**src/rtl/stat_engine.sv**
```systemverilog
// Pet-stat engine: synced/debounced care buttons, prescaled decay, action FSM with cooldown.
// Raw press to APPLY is 3 + DEBOUNCE_CYCLES cycles; presses arriving while busy are dropped, never queued.
module stat_engine #(
    parameter logic [23:0] MAX_COUNT       = 24'd10_000_000,
    parameter logic [3:0]  DECAY_TICKS     = 4'd4,
    parameter logic [15:0] DEBOUNCE_CYCLES = 16'd50_000,
    parameter logic [3:0]  COOLDOWN_TICKS  = 4'd2
) (
    input  logic       clk_i,
    input  logic       reset_i,
    input  logic [7:0] buttons_i,
    input  logic [3:0] rand_in_i,
    output logic [3:0] hunger_o,
    output logic [3:0] happiness_o,
    output logic [3:0] health_o,
    output logic [3:0] hygiene_o,
    output logic [3:0] energy_o,
    output logic [3:0] social_o,
    output logic       tick_o,
    output logic       busy_o,
    output logic [2:0] last_action_o
);

    typedef enum logic [1:0] {S_IDLE, S_APPLY, S_COOLDOWN} state_t;

    typedef struct packed {
        logic [3:0] hunger;
        logic [3:0] happiness;
        logic [3:0] health;
        logic [3:0] hygiene;
        logic [3:0] energy;
        logic [3:0] social;
    } stats_t;

    localparam logic [2:0] A_FEED  = 3'd1;
    localparam logic [2:0] A_PLAY  = 3'd2;
    localparam logic [2:0] A_CLEAN = 3'd3;
    localparam logic [2:0] A_SLEEP = 3'd4;
    localparam logic [2:0] A_MED   = 3'd5;
    localparam logic [2:0] A_PET   = 3'd6;

    function automatic logic [3:0] sat_add(input logic [3:0] v, input logic [3:0] n);
        logic [4:0] s;
        s = {1'b0, v} + {1'b0, n};
        return s[4] ? 4'hF : s[3:0];
    endfunction

    // Borrow out of the 5-bit difference lands in bit 4, which means "went below zero".
    function automatic logic [3:0] sat_sub(input logic [3:0] v, input logic [3:0] n);
        logic [4:0] s;
        s = {1'b0, v} - {1'b0, n};
        return s[4] ? 4'h0 : s[3:0];
    endfunction

    logic [5:0]        sync1_q, sync2_q;
    logic [5:0][15:0]  deb_q, deb_d;
    logic [5:0]        level, level_q, req;
    logic [2:0]        req_code;
    logic [23:0]       presc_q, presc_d;
    logic [3:0]        dec_cnt_q, dec_cnt_d;
    logic [3:0]        cd_q, cd_d;
    logic [2:0]        last_action_q, last_action_d;
    state_t            state_q, state_d;
    stats_t            st_q, st_d, dec_s;
    logic              tick, decay_step;
    logic              unused_bits;

    assign unused_bits = ^buttons_i[7:6];

    always_comb begin
        deb_d    = deb_q;
        req_code = 3'd0;
        for (int i = 0; i < 6; i++) begin
            if (!sync2_q[i])
                deb_d[i] = 16'd0;
            else if (deb_q[i] != DEBOUNCE_CYCLES)
                deb_d[i] = deb_q[i] + 16'd1;
        end
        // Scan downwards so the lowest simultaneous request wins.
        for (int i = 5; i >= 0; i--) begin
            if (req[i])
                req_code = 3'(i + 1);
        end
    end

    always_comb begin
        for (int i = 0; i < 6; i++)
            level[i] = (deb_q[i] == DEBOUNCE_CYCLES);
    end

    assign req        = level & ~level_q;
    assign tick       = (presc_q == MAX_COUNT - 24'd1);
    assign decay_step = tick && (dec_cnt_q == DECAY_TICKS - 4'd1);

    always_comb begin
        presc_d   = tick ? 24'd0 : presc_q + 24'd1;
        dec_cnt_d = dec_cnt_q;
        if (tick)
            dec_cnt_d = decay_step ? 4'd0 : dec_cnt_q + 4'd1;
    end

    always_comb begin
        state_d       = state_q;
        cd_d          = cd_q;
        last_action_d = last_action_q;
        case (state_q)
            S_IDLE: begin
                if (req_code != 3'd0) begin
                    state_d       = S_APPLY;
                    last_action_d = req_code;
                end
            end
            S_APPLY: begin
                state_d = S_COOLDOWN;
                cd_d    = 4'd0;
            end
            S_COOLDOWN: begin
                if (cd_q == COOLDOWN_TICKS)
                    state_d = S_IDLE;
                else if (tick)
                    cd_d = cd_q + 4'd1;
            end
            default: state_d = S_IDLE;
        endcase
    end

    // Decay is evaluated first on the current stats; the action then works on the decayed values.
    always_comb begin
        dec_s = st_q;
        if (decay_step) begin
            dec_s.hunger  = sat_sub(st_q.hunger, 4'd1);
            dec_s.hygiene = sat_sub(st_q.hygiene, 4'd1);
            dec_s.energy  = sat_sub(st_q.energy, 4'd1);
            dec_s.social  = sat_sub(st_q.social, 4'd1);
            if (rand_in_i[0])
                dec_s.happiness = sat_sub(st_q.happiness, 4'd1);
            if (st_q.hunger == 4'd0 || st_q.hygiene == 4'd0 || rand_in_i == 4'hF)
                dec_s.health = sat_sub(st_q.health, 4'd1);
        end
        st_d = dec_s;
        if (state_q == S_APPLY) begin
            case (last_action_q)
                A_FEED: begin
                    st_d.hunger  = sat_add(dec_s.hunger, 4'd4);
                    st_d.hygiene = sat_sub(dec_s.hygiene, 4'd1);
                end
                A_PLAY: begin
                    st_d.happiness = sat_add(dec_s.happiness, 4'd3);
                    st_d.energy    = sat_sub(dec_s.energy, 4'd2);
                    st_d.social    = sat_add(dec_s.social, 4'd1);
                end
                A_CLEAN: st_d.hygiene = 4'hF;
                A_SLEEP: begin
                    st_d.energy = sat_add(dec_s.energy, 4'd5);
                    st_d.hunger = sat_sub(dec_s.hunger, 4'd1);
                end
                A_MED: begin
                    st_d.health    = sat_add(dec_s.health, 4'd4);
                    st_d.happiness = sat_sub(dec_s.happiness, 4'd1);
                end
                A_PET: begin
                    st_d.social    = sat_add(dec_s.social, 4'd3);
                    st_d.happiness = sat_add(dec_s.happiness, 4'd1);
                end
                default: ;
            endcase
        end
    end

    always_ff @(posedge clk_i) begin
        if (reset_i) begin
            sync1_q       <= '0;
            sync2_q       <= '0;
            deb_q         <= '0;
            level_q       <= '0;
            presc_q       <= '0;
            dec_cnt_q     <= '0;
            cd_q          <= '0;
            last_action_q <= '0;
            state_q       <= S_IDLE;
            st_q          <= '{4'd12, 4'd12, 4'd12, 4'd12, 4'd12, 4'd12};
        end else begin
            sync1_q       <= buttons_i[5:0];
            sync2_q       <= sync1_q;
            deb_q         <= deb_d;
            level_q       <= level;
            presc_q       <= presc_d;
            dec_cnt_q     <= dec_cnt_d;
            cd_q          <= cd_d;
            last_action_q <= last_action_d;
            state_q       <= state_d;
            st_q          <= st_d;
        end
    end

    assign hunger_o      = st_q.hunger;
    assign happiness_o   = st_q.happiness;
    assign health_o      = st_q.health;
    assign hygiene_o     = st_q.hygiene;
    assign energy_o      = st_q.energy;
    assign social_o      = st_q.social;
    assign tick_o        = tick;
    assign busy_o        = (state_q != S_IDLE);
    assign last_action_o = last_action_q;

endmodule

```
**config.mk**
```make
export PLATFORM = ihp-sg13g2
export DESIGN_NAME = stat_engine
export DESIGN_NICKNAME = d
export VERILOG_FILES = /design/src/rtl/stat_engine.sv
export SDC_FILE = /design/constraint.sdc
export NUM_CORES = 1
export LEC_CHECK = 0
export ABC_AREA = 1
export BUFFER_PORTS_ARGS = -buffer_cell sg13g2_buf_2
export CAP_MARGIN = 0
export CORE_ASPECT_RATIO = 1.1
export CORE_MARGIN = 35
export CORE_UTILIZATION = 61
export DETAILED_ROUTE_END_ITERATION = 10
export GPL_ROUTABILITY_DRIVEN = 0
export PLACE_DENSITY = 0.82
export SKIP_CTS_REPAIR_TIMING = 1
export SYNTH_ARGS = -nofsm -noshare
export SYNTH_HDL_FRONTEND = slang
export SYNTH_SLANG_ARGS = --single-unit
```
**constraint.sdc**
```tcl
create_clock -name clk_i -period 2.6 [get_ports clk_i]
set_clock_uncertainty 0.2 [all_clocks]
set_input_delay 0.13 -clock clk_i [delete_from_list [all_inputs] [get_ports clk_i]]
set_output_delay 0.13 -clock clk_i [all_outputs]
set_load 0.005 [all_outputs]
```
**ihp-sg13g2_excerpts/config.mk**
```make
# Excerpt of ihp-sg13g2/config.mk
# The design's config.mk overrides what is set with ?=.
export DONT_USE_CELLS += \
sg13g2_lgcp_1 \
sg13g2_sighold \
sg13g2_slgcp_1 \
sg13g2_dfrbp_2
export CORE_MARGIN ?= 17.5
export PLACE_DENSITY ?= 0.65
export MIN_ROUTING_LAYER    ?= Metal2
export MAX_ROUTING_LAYER    ?= Metal5
```
**ihp-sg13g2_excerpts/tech.lef**
```lef
# Excerpt of ihp-sg13g2/lef/sg13g2_tech.lef
LAYER Metal2
  TYPE ROUTING ;
  DIRECTION VERTICAL ;
  PITCH 0.48 ;
  WIDTH 0.20 ;
END Metal2
LAYER Metal3
  TYPE ROUTING ;
  DIRECTION HORIZONTAL ;
  PITCH 0.42 ;
  WIDTH 0.20 ;
END Metal3
LAYER Metal4
  TYPE ROUTING ;
  DIRECTION VERTICAL ;
  PITCH 0.48 ;
  WIDTH 0.20 ;
END Metal4
LAYER Metal5
  TYPE ROUTING ;
  DIRECTION HORIZONTAL ;
  PITCH 0.42 ;
  WIDTH 0.20 ;
END Metal5
# Excerpt of ihp-sg13g2/lef/sg13g2_stdcell.lef
SITE CoreSite
  CLASS CORE ;
  SIZE 0.48 BY 3.78 ;
END CoreSite
```
**ihp-sg13g2_excerpts/setRC.tcl**
```tcl
# Excerpt of ihp-sg13g2/setRC.tcl
# kohm/um and pF/um, for estimates until the routed wires are extracted.
set_layer_rc -layer Metal2 -resistance 2.53519E-03 -capacitance 1.69121E-04
set_layer_rc -layer Metal3 -resistance 1.54329E-03 -capacitance 1.82832E-04
set_layer_rc -layer Metal4 -resistance 6.31424E-04 -capacitance 1.66454E-04
set_layer_rc -layer Metal5 -resistance 6.84051E-04 -capacitance 8.57431E-05
set_wire_rc -signal -resistance 2.07259E-03 -capacitance 1.73072E-04
set_wire_rc -clock -resistance 2.48603E-03 -capacitance 1.44812E-04
```
**ihp-sg13g2_excerpts/cells.lib**
```liberty
/* Excerpt of the cell library that the flow read, with its values unchanged. It holds, for a
   selection of cell families, the type with the most instances after synthesis of the first run.
   Some cells of the worst setup path after synthesis of the first run are included. Delay tables
   are given for some arcs of that path, cut to the rows and columns near its slews and loads. The
   other tables are samples, cut to their first index points. Other cells, attributes and tables are
   omitted. */
/* ihp-sg13g2/lib/sg13g2_stdcell_typ_1p20V_25C.lib */
library (sg13g2_stdcell_typ_1p20V_25C) {
  delay_model : table_lookup;
  capacitive_load_unit (1,pf);
  leakage_power_unit : "1pW";
  time_unit : "1ns";
  voltage_unit : "1V";
  nom_temperature : 25;
  nom_voltage : 1.2;
  operating_conditions (sg13g2_stdcell_typ_1p20V_25C) {
    process : 1;
    temperature : 25;
    voltage : 1.2;
  }
  lu_table_template (TIMING_DELAY_7x7ds1) {
    variable_1 : input_net_transition;
    variable_2 : total_output_net_capacitance;
  }
  power_lut_template (passive_POWER_7x1ds1) {
    variable_1 : input_transition_time;
  }
  cell (sg13g2_dfrbpq_1) {
    area : 48.9888;
    cell_leakage_power : 510.516;
    pin (Q) {
      direction : "output";
      function : "IQ";
      timing () {
        related_pin : "CLK";
        timing_sense : non_unate;
        timing_type : rising_edge;
        cell_rise (TIMING_DELAY_7x7ds1) {
          index_1 ("0.0186, 0.0966, 0.174");
          index_2 ("0.001, 0.0234, 0.039");
          values ( \
            "0.156312, 0.221556, 0.264872", \
            "0.193883, 0.259702, 0.303134", \
            "0.219552, 0.28525, 0.328671" \
          );
        }
      }
    }
    pin (CLK) {
      direction : "input";
      capacitance : 0.00276968;
      internal_power () {
        rise_power (passive_POWER_7x1ds1) {
          index_1 ("0.0186, 0.0966");
          values ( \
            "0.0110468, 0.0106605" \
          );
        }
      }
    }
    pin (D) {
      direction : "input";
      capacitance : 0.00141962;
    }
    pin (RESET_B) {
      direction : "input";
      capacitance : 0.00508666;
    }
    ff (IQ,IQN) {
      clear : "RESET_B'";
      clocked_on : "CLK";
      next_state : "D";
    }
  }
  cell (sg13g2_inv_1) {
    area : 5.4432;
    cell_leakage_power : 63.0032;
    pin (Y) {
      direction : "output";
      function : "!(A)";
    }
    pin (A) {
      direction : "input";
      capacitance : 0.00286745;
    }
  }
  cell (sg13g2_inv_4) {
    area : 10.8864;
    pin (Y) {
      direction : "output";
      function : "!(A)";
      timing () {
        related_pin : "A";
        timing_sense : negative_unate;
        timing_type : combinational;
        cell_rise (TIMING_DELAY_7x7ds1) {
          index_1 ("0.0186, 0.0966");
          index_2 ("0.001, 0.0936, 0.156");
          values ( \
            "0.01671, 0.0844096, 0.127816", \
            "0.031066, 0.126824, 0.17191" \
          );
        }
      }
    }
    pin (A) {
      direction : "input";
      capacitance : 0.0112211;
    }
  }
  cell (sg13g2_nand4_1) {
    area : 10.8864;
    pin (Y) {
      direction : "output";
      function : "!(A*B*C*D)";
      timing () {
        related_pin : "A";
        timing_sense : negative_unate;
        timing_type : combinational;
        cell_fall (TIMING_DELAY_7x7ds1) {
          index_1 ("0.0966, 0.174, 0.3294");
          index_2 ("0.001, 0.0234");
          values ( \
            "0.0832838, 0.269501", \
            "0.101703, 0.302745", \
            "0.128065, 0.362824" \
          );
        }
      }
    }
    pin (A) {
      direction : "input";
      capacitance : 0.00287103;
    }
    pin (B) {
      direction : "input";
      capacitance : 0.00301034;
    }
    pin (C) {
      direction : "input";
      capacitance : 0.00302907;
    }
    pin (D) {
      direction : "input";
      capacitance : 0.00299934;
    }
  }
  cell (sg13g2_nor2_1) {
    area : 7.2576;
    cell_leakage_power : 82.9235;
    pin (Y) {
      direction : "output";
      function : "!(A+B)";
    }
    pin (A) {
      direction : "input";
      capacitance : 0.00304068;
    }
    pin (B) {
      direction : "input";
      capacitance : 0.00291906;
    }
  }
  cell (sg13g2_nor4_2) {
    area : 21.7728;
    pin (Y) {
      direction : "output";
      function : "!(A+B+C+D)";
      timing () {
        related_pin : "D";
        timing_sense : negative_unate;
        timing_type : combinational;
        cell_rise (TIMING_DELAY_7x7ds1) {
          index_1 ("0.0966, 0.174, 0.3294");
          index_2 ("0.001, 0.0468");
          values ( \
            "0.0865372, 0.365531", \
            "0.10441, 0.392836", \
            "0.129409, 0.45039" \
          );
        }
      }
    }
    pin (A) {
      direction : "input";
      capacitance : 0.00575888;
    }
    pin (B) {
      direction : "input";
      capacitance : 0.00571716;
    }
    pin (C) {
      direction : "input";
      capacitance : 0.00567206;
    }
    pin (D) {
      direction : "input";
      capacitance : 0.00553397;
    }
  }
}
```
== Cells and area after synthesis of the first run, for the excerpt's cell types ==
Cells by type
  nor2_1: number 200, area 1451.5 um^2
  dfrbpq_1: number 175, area 8573.0 um^2
  inv_1: number 175, area 952.6 um^2
  nand4_1: number 24, area 261.3 um^2
  nor4_2: number 2, area 43.5 um^2
  inv_4: number 1, area 10.9 um^2
  types not in the excerpt (26): number 528, area 4686.4 um^2
  total: number 1105, area 15979.2 um^2

== Slew, load and delay along the worst setup path after synthesis of the first run ==
OpenSTA, ideal clock, no wires.
Launch
  kind: register -> register
  launch clock arrival: 0.0000 ns
Arc by arc
  dfrbpq_1: timing arc CLK to Q, edges rise to rise, input slew 0.0000 ns, fanout 4, output load 0.0119 pF, cell delay 0.1789 ns, output arrival 0.1789 ns
  nand3_1: timing arc A to Y, edges rise to fall, input slew 0.0589 ns, fanout 2, output load 0.0082 pF, cell delay 0.1029 ns, output arrival 0.2818 ns
  nor3_2: timing arc C to Y, edges fall to rise, input slew 0.0964 ns, fanout 4, output load 0.0118 pF, cell delay 0.1196 ns, output arrival 0.4015 ns
  nand4_1: timing arc A to Y, edges rise to fall, input slew 0.1190 ns, fanout 2, output load 0.0083 pF, cell delay 0.1505 ns, output arrival 0.5520 ns
  nor2_2: timing arc B to Y, edges fall to rise, input slew 0.1382 ns, fanout 3, output load 0.0116 pF, cell delay 0.1006 ns, output arrival 0.6526 ns
  nand2_2: timing arc A to Y, edges rise to fall, input slew 0.0847 ns, fanout 1, output load 0.0110 pF, cell delay 0.0713 ns, output arrival 0.7239 ns
  inv_4: timing arc A to Y, edges fall to rise, input slew 0.0557 ns, fanout 3, output load 0.0089 pF, cell delay 0.0305 ns, output arrival 0.7544 ns
  nand3_1: timing arc A to Y, edges rise to fall, input slew 0.0235 ns, fanout 3, output load 0.0111 pF, cell delay 0.1071 ns, output arrival 0.8615 ns
  nor3_2: timing arc C to Y, edges fall to rise, input slew 0.1174 ns, fanout 4, output load 0.0118 pF, cell delay 0.1248 ns, output arrival 0.9863 ns
  nand4_1: timing arc A to Y, edges rise to fall, input slew 0.1222 ns, fanout 4, output load 0.0138 pF, cell delay 0.1989 ns, output arrival 1.1852 ns
  nor4_2: timing arc D to Y, edges fall to rise, input slew 0.1932 ns, fanout 3, output load 0.0087 pF, cell delay 0.1569 ns, output arrival 1.3420 ns
  nor2b_2: timing arc B_N to Y, edges rise to rise, input slew 0.1542 ns, fanout 2, output load 0.0087 pF, cell delay 0.1584 ns, output arrival 1.5004 ns
  nor2_2: timing arc B to Y, edges rise to fall, input slew 0.0596 ns, fanout 1, output load 0.0055 pF, cell delay 0.0374 ns, output arrival 1.5378 ns
  nor2_2: timing arc B to Y, edges fall to rise, input slew 0.0297 ns, fanout 1, output load 0.0014 pF, cell delay 0.0353 ns, output arrival 1.5730 ns
End of the path
  arrival time: 1.5730 ns
  data required time: 2.2815 ns
  setup slack: 0.7084 ns

==> results.json, run 1 <==
{
  "area_delta_synth_final_pct": 21.1,
  "netSwitchingFraction_pct": 14.2,
  "multiInputGateArea_mm2": 0.00629,
  "drive_gt1_share_pct": 8.01,
  "whs_ns": 0.0455,
  "final_cell_count_no_fill": 1398,
  "ant_nets": 0,
  "n_fill_cell": 1148,
  "rrSetupSlack_ns": 0.30,
  "fin_nets": 1399,
  "fp.dieH_um": 240,
  "core_area_mm2": 0.0256,
  "die_w_um": 224,
  "syn_inst": 1105,
  "grt_pass1_wl_um": 40400,
  "cp-end-kind": "flip-flop",
  "rsz0062_at_grt": "false",
  "grt_antenna_before_repair": 0,
  "initial_utilization_pct": 62.4,
  "max_stage_delay_ns": 0.21,
  "tap_cells": 0,
  "p_int_mw": 5.50,
  "worst_pin_slew_ns": 0.314,
  "crit_path_start_kind": "flip-flop",
  "post-route-period-util_pct": 88.4,
  "cp_cell_sequence": "nand2_1 > nor3_1 > nand3_1 > nor3_1 > nand3_1 > buf_1 > nor3_1 > nand3_1 > o21ai_1 > nand3_1 > a221oi_1 > nand2_1",
  "worstSkewPairLatency_ns": 0.37,
  "cts_tree": "done",
  "insertedDiodeCount": 0,
  "crit_top_cell": "nand3_1",
  "final_area_mm2": 0.0194,
  "timing.final.ws_setup_ns": 0.300,
  "grt.total_usage_pct": 6.02,
  "portBuffers": 40,
  "post-place-ws_ns": 0.345,
  "regArea_mm2": 0.00857,
  "violations": "fanout limit",
  "hold_viol": 0,
  "report.final.setup_viol": 0,
  "yosysTopAreaCell": "dfrbpq_1",
  "synth_area_leaders": "dfrbpq_1 (54%), nor2_1 (9.1%), nor3_1 (7.5%)",
  "clkSlewWorstSetupHoldPaths_ns": 0.03,
  "power.total_mw": 6.41,
  "drv_cap": 0,
  "post-synth-top-area-fraction_pct": 53.7,
  "hold_class": "in2reg",
  "tns_ns": 0,
  "peakVddDrop_v": 0.0127,
  "vias": 7245,
  "grt_max_degree": 17,
  "cp_top_family": "simple AND/OR/NAND/NOR gates",
  "postPlaceCellArea_mm2": 0.0176,
  "cp.required_ns": 2.64,
  "drv_fanout": 1,
  "grt_pass1_vias": 7149,
  "via_per_inst": 5.18,
  "wl_metal2_um": 14200,
  "crit_slowest_cell": "nand3_1",
  "wirelength_um": 24300,
  "synth_common_cells": "nor2_1 (200), dfrbpq_1 (175), inv_1 (175)",
  "wl_per_cell_um": 17.4,
  "postSynthAreaPerCell_um2": 14.5,
  "num_rows": 44,
  "wl_metal3_um": 9480,
  "dieArea_mm2": 0.0538,
  "root_buffer": "buf_8",
  "synth_ff_type": "dfrbpq_1",
  "p_sw_mw": 0.913,
  "clkPwrFrac_pct": 42.0,
  "min_period_ns": 2.30,
  "drv_slew": 0,
  "yosys_warnings": 1,
  "outcome": "complete, but fails checks",
  "power_frac_comb_pct": 1.3,
  "hpwl_um": 18400,
  "seq_area_frac_synth_pct": 53.7,
  "drc": 0,
  "syn_area_mm2": 0.0160,
  "crit_arrival_ns": 2.34,
  "seqPwrFrac_pct": 56.8,
  "dp_cells": 1326,
  "drtIter0Drc": 250,
  "pin_count": 43,
  "clockBufferDepth": 3,
  "ys_types": 32,
  "fmax_mhz": 435,
  "crit_type": "reg2reg",
  "postLayoutCoreUtil_pct": 75.5,
  "path_buf_inv": 1,
  "dr.pass1.iters": 4,
  "ys_ff_latch": 175,
  "p_leak_nw": 493,
  "maxSlewHeadroom_pct": 87.5,
  "overflow": 0,
  "wl_metal4_um": 655,
  "h-tree-depth": 5,
  "cts.sinks": 175,
  "synth_most_common_cell": "nor2_1",
  "worstPathMaxFanout": 7,
  "power.density_mw_per_mm2": 331,
  "cts-buffers-inserted": 49
}
[logic make-up (layout without fill, tap and decap cells)]
group                  count (synthesis)  after routing  share of synthesized area (%)
other                                  1            175                         0.0454
AND/OR/NAND/NOR                      635            635                           33.3
buffers and inverters                194            313                           6.97
XOR/XNOR                               5              5                          0.454
AO/OA/AOI/OAI                         95             95                           5.62
flip-flops                           175            175                           53.7
[layer usage]
layer / GRT usage (%) / vias to the layer above / share of wire [%]
Metal1: - / 4101 / -
Metal2: 16.2 / 3020 / 58
Metal3: 8.64 / 124 / 39
Metal4: 0.0794 / 0 / 2.7
Metal5: 0 / - / 0
[worst register-to-register path, stage delays in order (launching register included)]
cell	delay [ns]
dfrbpq_1	0.20
nand2_1	0.08
nor3_1	0.17
nand3_1	0.16
nor3_1	0.11
nand3_1	0.21
buf_1	0.20
nor3_1	0.19
nand3_1	0.11
o21ai_1	0.15
nand3_1	0.15
a221oi_1	0.16
nand2_1	0.07
[cell usage in the layout, fill, tap and decap left out, drive strengths merged, types with 3 or more instances in the layout]
master / count
a21oi: 41
nand2: 154
nor2: 207
nor2b: 30
a22oi: 5
buf: 114
nor3: 138
nor4: 18
nand4: 24
inv: 191
dlygate4sd3: 8
o21ai: 43
tiehi: 175
dfrbpq: 175
xnor2: 3
a21o: 3
a221oi: 3
nand2b: 18
and3: 3
nand3: 35
and2: 5
[registers in the layout, summed over array words and instances, names as in the netlist, 6 cells and up]
register,flops
presc_q,24
sync1_q,6
deb_q,96
level_q,6
sync2_q,6
[worst paths after layout]
kind / from / endpoint / cells after the start
setup reg to reg: presc_q[0] / social_o[2] / 12
hold / removal: rand_in_i[1] / health_o[0] / 6
hold reg to reg: sync1_q[4] / sync2_q[4] / 1
setup / recovery: presc_q[0] / social_o[2] / 12
[power by group through the flow]
stage | logic, mW | clock network (mW) | registers [mW]
floorplan | 0.0516 | 0 | 3.67
global placement | 0.0688 | 0 | 3.67
detailed placement | 0.0695 | 0 | 3.67
CTS | 0.0698 | 2.73 | 3.64
global route | 0.0939 | 2.85 | 3.64
finish | 0.0817 | 2.69 | 3.64
[cell type report]
type	instances	area share, %
sequential	175	44.3
multi-input combinational	735	32.5
clock buffer	49	7.77
tie	175	6.56
inverter	176	4.98
timing repair buffer	73	3.49
clock inverter	15	0.422
No activity file was read; power rests on OpenSTA's default activity.
==> inputs of run 2 (changes only) <==
--- a/config.mk
+++ b/config.mk
@@ -11,8 +11,8 @@
 export CORE_ASPECT_RATIO = 1.1
 export CORE_MARGIN = 35
-export CORE_UTILIZATION = 61
+export CORE_UTILIZATION = 55
 export DETAILED_ROUTE_END_ITERATION = 10
 export GPL_ROUTABILITY_DRIVEN = 0
-export PLACE_DENSITY = 0.82
+export PLACE_DENSITY = 0.78
 export SKIP_CTS_REPAIR_TIMING = 1
 export SYNTH_ARGS = -nofsm -noshare
==> constraint.sdc (replaced) <==
create_clock -name clk_i -period 2 [get_ports clk_i]
set_clock_uncertainty 0.2 [all_clocks]
set_input_delay 0.6 -clock clk_i [delete_from_list [all_inputs] [get_ports clk_i]]
set_output_delay 0.6 -clock clk_i [all_outputs]
set_load 0.005 [all_outputs]
==> results.json, run 2 (synthesis gave the netlist of run 1 again) <==
{
  "multiInputGateArea_mm2": 0.00674,
  "violations": "fanout limit, setup timing",
  "hpwl_um": 18900,
  "crit_arrival_ns": 1.35,
  "drc": 0,
  "crit_path_start_kind": "flip-flop",
  "portBuffers": 40,
  "regArea_mm2": 0.00859,
  "dr.pass1.iters": 5,
  "cp-startpoint": "presc_q[13]",
  "via_per_inst": 5.19,
  "final_cell_count_no_fill": 1502,
  "max_stage_delay_ns": 0.20,
  "power.density_mw_per_mm2": 405,
  "hold_class": "reg2reg",
  "wl_metal2_um": 15900,
  "cp-end-kind": "output port",
  "initial_utilization_pct": 56.6,
  "root_buffer": "buf_8",
  "r2r-start": "presc_q[18]",
  "fin_nets": 1503,
  "drtIter0Drc": 443,
  "final_common_cell": "tiehi",
  "cts.sinks": 175,
  "worstPathMaxFanout": 3,
  "postPlaceCellArea_mm2": 0.0181,
  "die_w_um": 233,
  "dp_cells": 1389,
  "path_buf_inv": 3,
  "most-common-layout-cells": "tiehi (175), inv_1 (173), dfrbpq_1 (168)",
  "reg2reg_depth": 20,
  "largest_reg_flops": 96,
  "grt.total_usage_pct": 5.77,
  "fp.dieH_um": 249,
  "min_period_ns": 2.15,
  "num_rows": 46,
  "grt_pass1_wl_um": 41500,
  "h-tree-depth": 5,
  "fmax_mhz": 465,
  "drv_cap": 0,
  "whs_ns": 0.0545,
  "top_register": "deb_q",
  "insertedDiodeCount": 0,
  "dieArea_mm2": 0.0578,
  "report.final.setup_viol": 23,
  "cp_top_family": "simple AND/OR/NAND/NOR gates",
  "rrSetupSlack_ns": -0.14,
  "drive_gt1_share_pct": 17.6,
  "area_delta_synth_final_pct": 29.2,
  "final_area_mm2": 0.0207,
  "core_area_mm2": 0.0282,
  "crit_slowest_cell": "nor4_2",
  "p_leak_nw": 594,
  "r2r_end": "hunger_o[0]",
  "cp.required_ns": 1.20,
  "cts-buffers-inserted": 49,
  "overflow": 0,
  "grt_max_degree": 17,
  "drv_slew": 0,
  "ant_nets": 0,
  "cp_cell_sequence": "inv_4 > buf_8 > nand4_1 > nor2_1 > nand4_1 > nor4_2 > buf_2",
  "maxSlewHeadroom_pct": 86.3,
  "worst_pin_slew_ns": 0.343,
  "crit_top_cell": "nand4_1",
  "peakVddDrop_v": 0.00751,
  "tns_ns": -1.13,
  "crit_cells": 7,
  "clockBufferDepth": 3,
  "n_fill_cell": 1248,
  "hold_viol": 0,
  "outcome": "complete, but fails checks",
  "drv_fanout": 1,
  "wirelength_um": 26800,
  "wl_metal3_um": 10000,
  "wl_per_cell_um": 17.9,
  "vias": 7790,
  "pin_count": 43,
  "reg.largest.list": "deb_q x96, presc_q x24",
  "grt_antenna_before_repair": 0,
  "rsz0062_at_grt": "true",
  "grt_pass1_vias": 7248,
  "wl_metal4_um": 888,
  "crit_type": "reg2out",
  "tap_cells": 0,
  "endpoint": "tick_o",
  "timing.final.ws_setup_ns": -0.150,
  "clkSlewWorstSetupHoldPaths_ns": 0.03,
  "cts_tree": "done",
  "worstSkewPairLatency_ns": 0.37,
  "post-route-period-util_pct": 108
}
## run 2: cell count changes in the layout (fill, tap and decap cells not counted), sizes merged
cell,before,now
dlygate4sd3,8,0
buf,114,226
## run 2: worst min-delay path by stage
stage	slack [ns]	startpoint	depth (start not counted)	end
2_1_floorplan	0.05	sync1_q[0]	1	sync2_q[0]
5_1_grt	0.06	sync1_q[3]	1	sync2_q[3]
4_1_cts	0.05	sync1_q[0]	1	sync2_q[0]
6_report	0.05	sync1_q[0]	1	sync2_q[0]
3_5_place_dp	0.05	sync1_q[3]	1	sync2_q[3]
3_3_place_gp	0.05	sync1_q[3]	1	sync2_q[3]
## run 2: area by class of cell
type | count | share of cell area (%)
Sequential cell | 175 | 41.6
Inverter | 176 | 4.83
Multi-Input combinational cell | 735 | 32.6
Timing Repair Buffer | 177 | 7.13
Tie cell | 175 | 6.15
Clock inverter | 15 | 0.395
Clock buffer | 49 | 7.28
## run 2: routing by layer
layer / part of all wire (%) / GRT usage (%) / up-vias
Metal1: - / - / 4326
Metal2: 59 / 15.4 / 3300
Metal4: 3.3 / 0.0959 / 0
Metal5: 0 / 0 / -
Metal3: 37 / 8.32 / 164
## run 2: where the power goes
group	total, mW	switching (mW)	internal, mW
Sequential	4.73	0.00519	4.73
Combinational	0.101	0.0773	0.0238
Clock	3.53	1.13	2.39
Total	8.36	1.21	7.14
## run 2: stage by stage
step                      total power [mW]  worst slack (ns)  util (%)
after CTS                             8.39            -0.332      69.8
final                                 8.36            -0.150      73.2
after global placement                4.86           -0.0222      64.2
after global routing                  8.56            -0.273      73.2
after floorplan                       4.83             0.108         -
after detailed placement              4.86           -0.0617      64.2
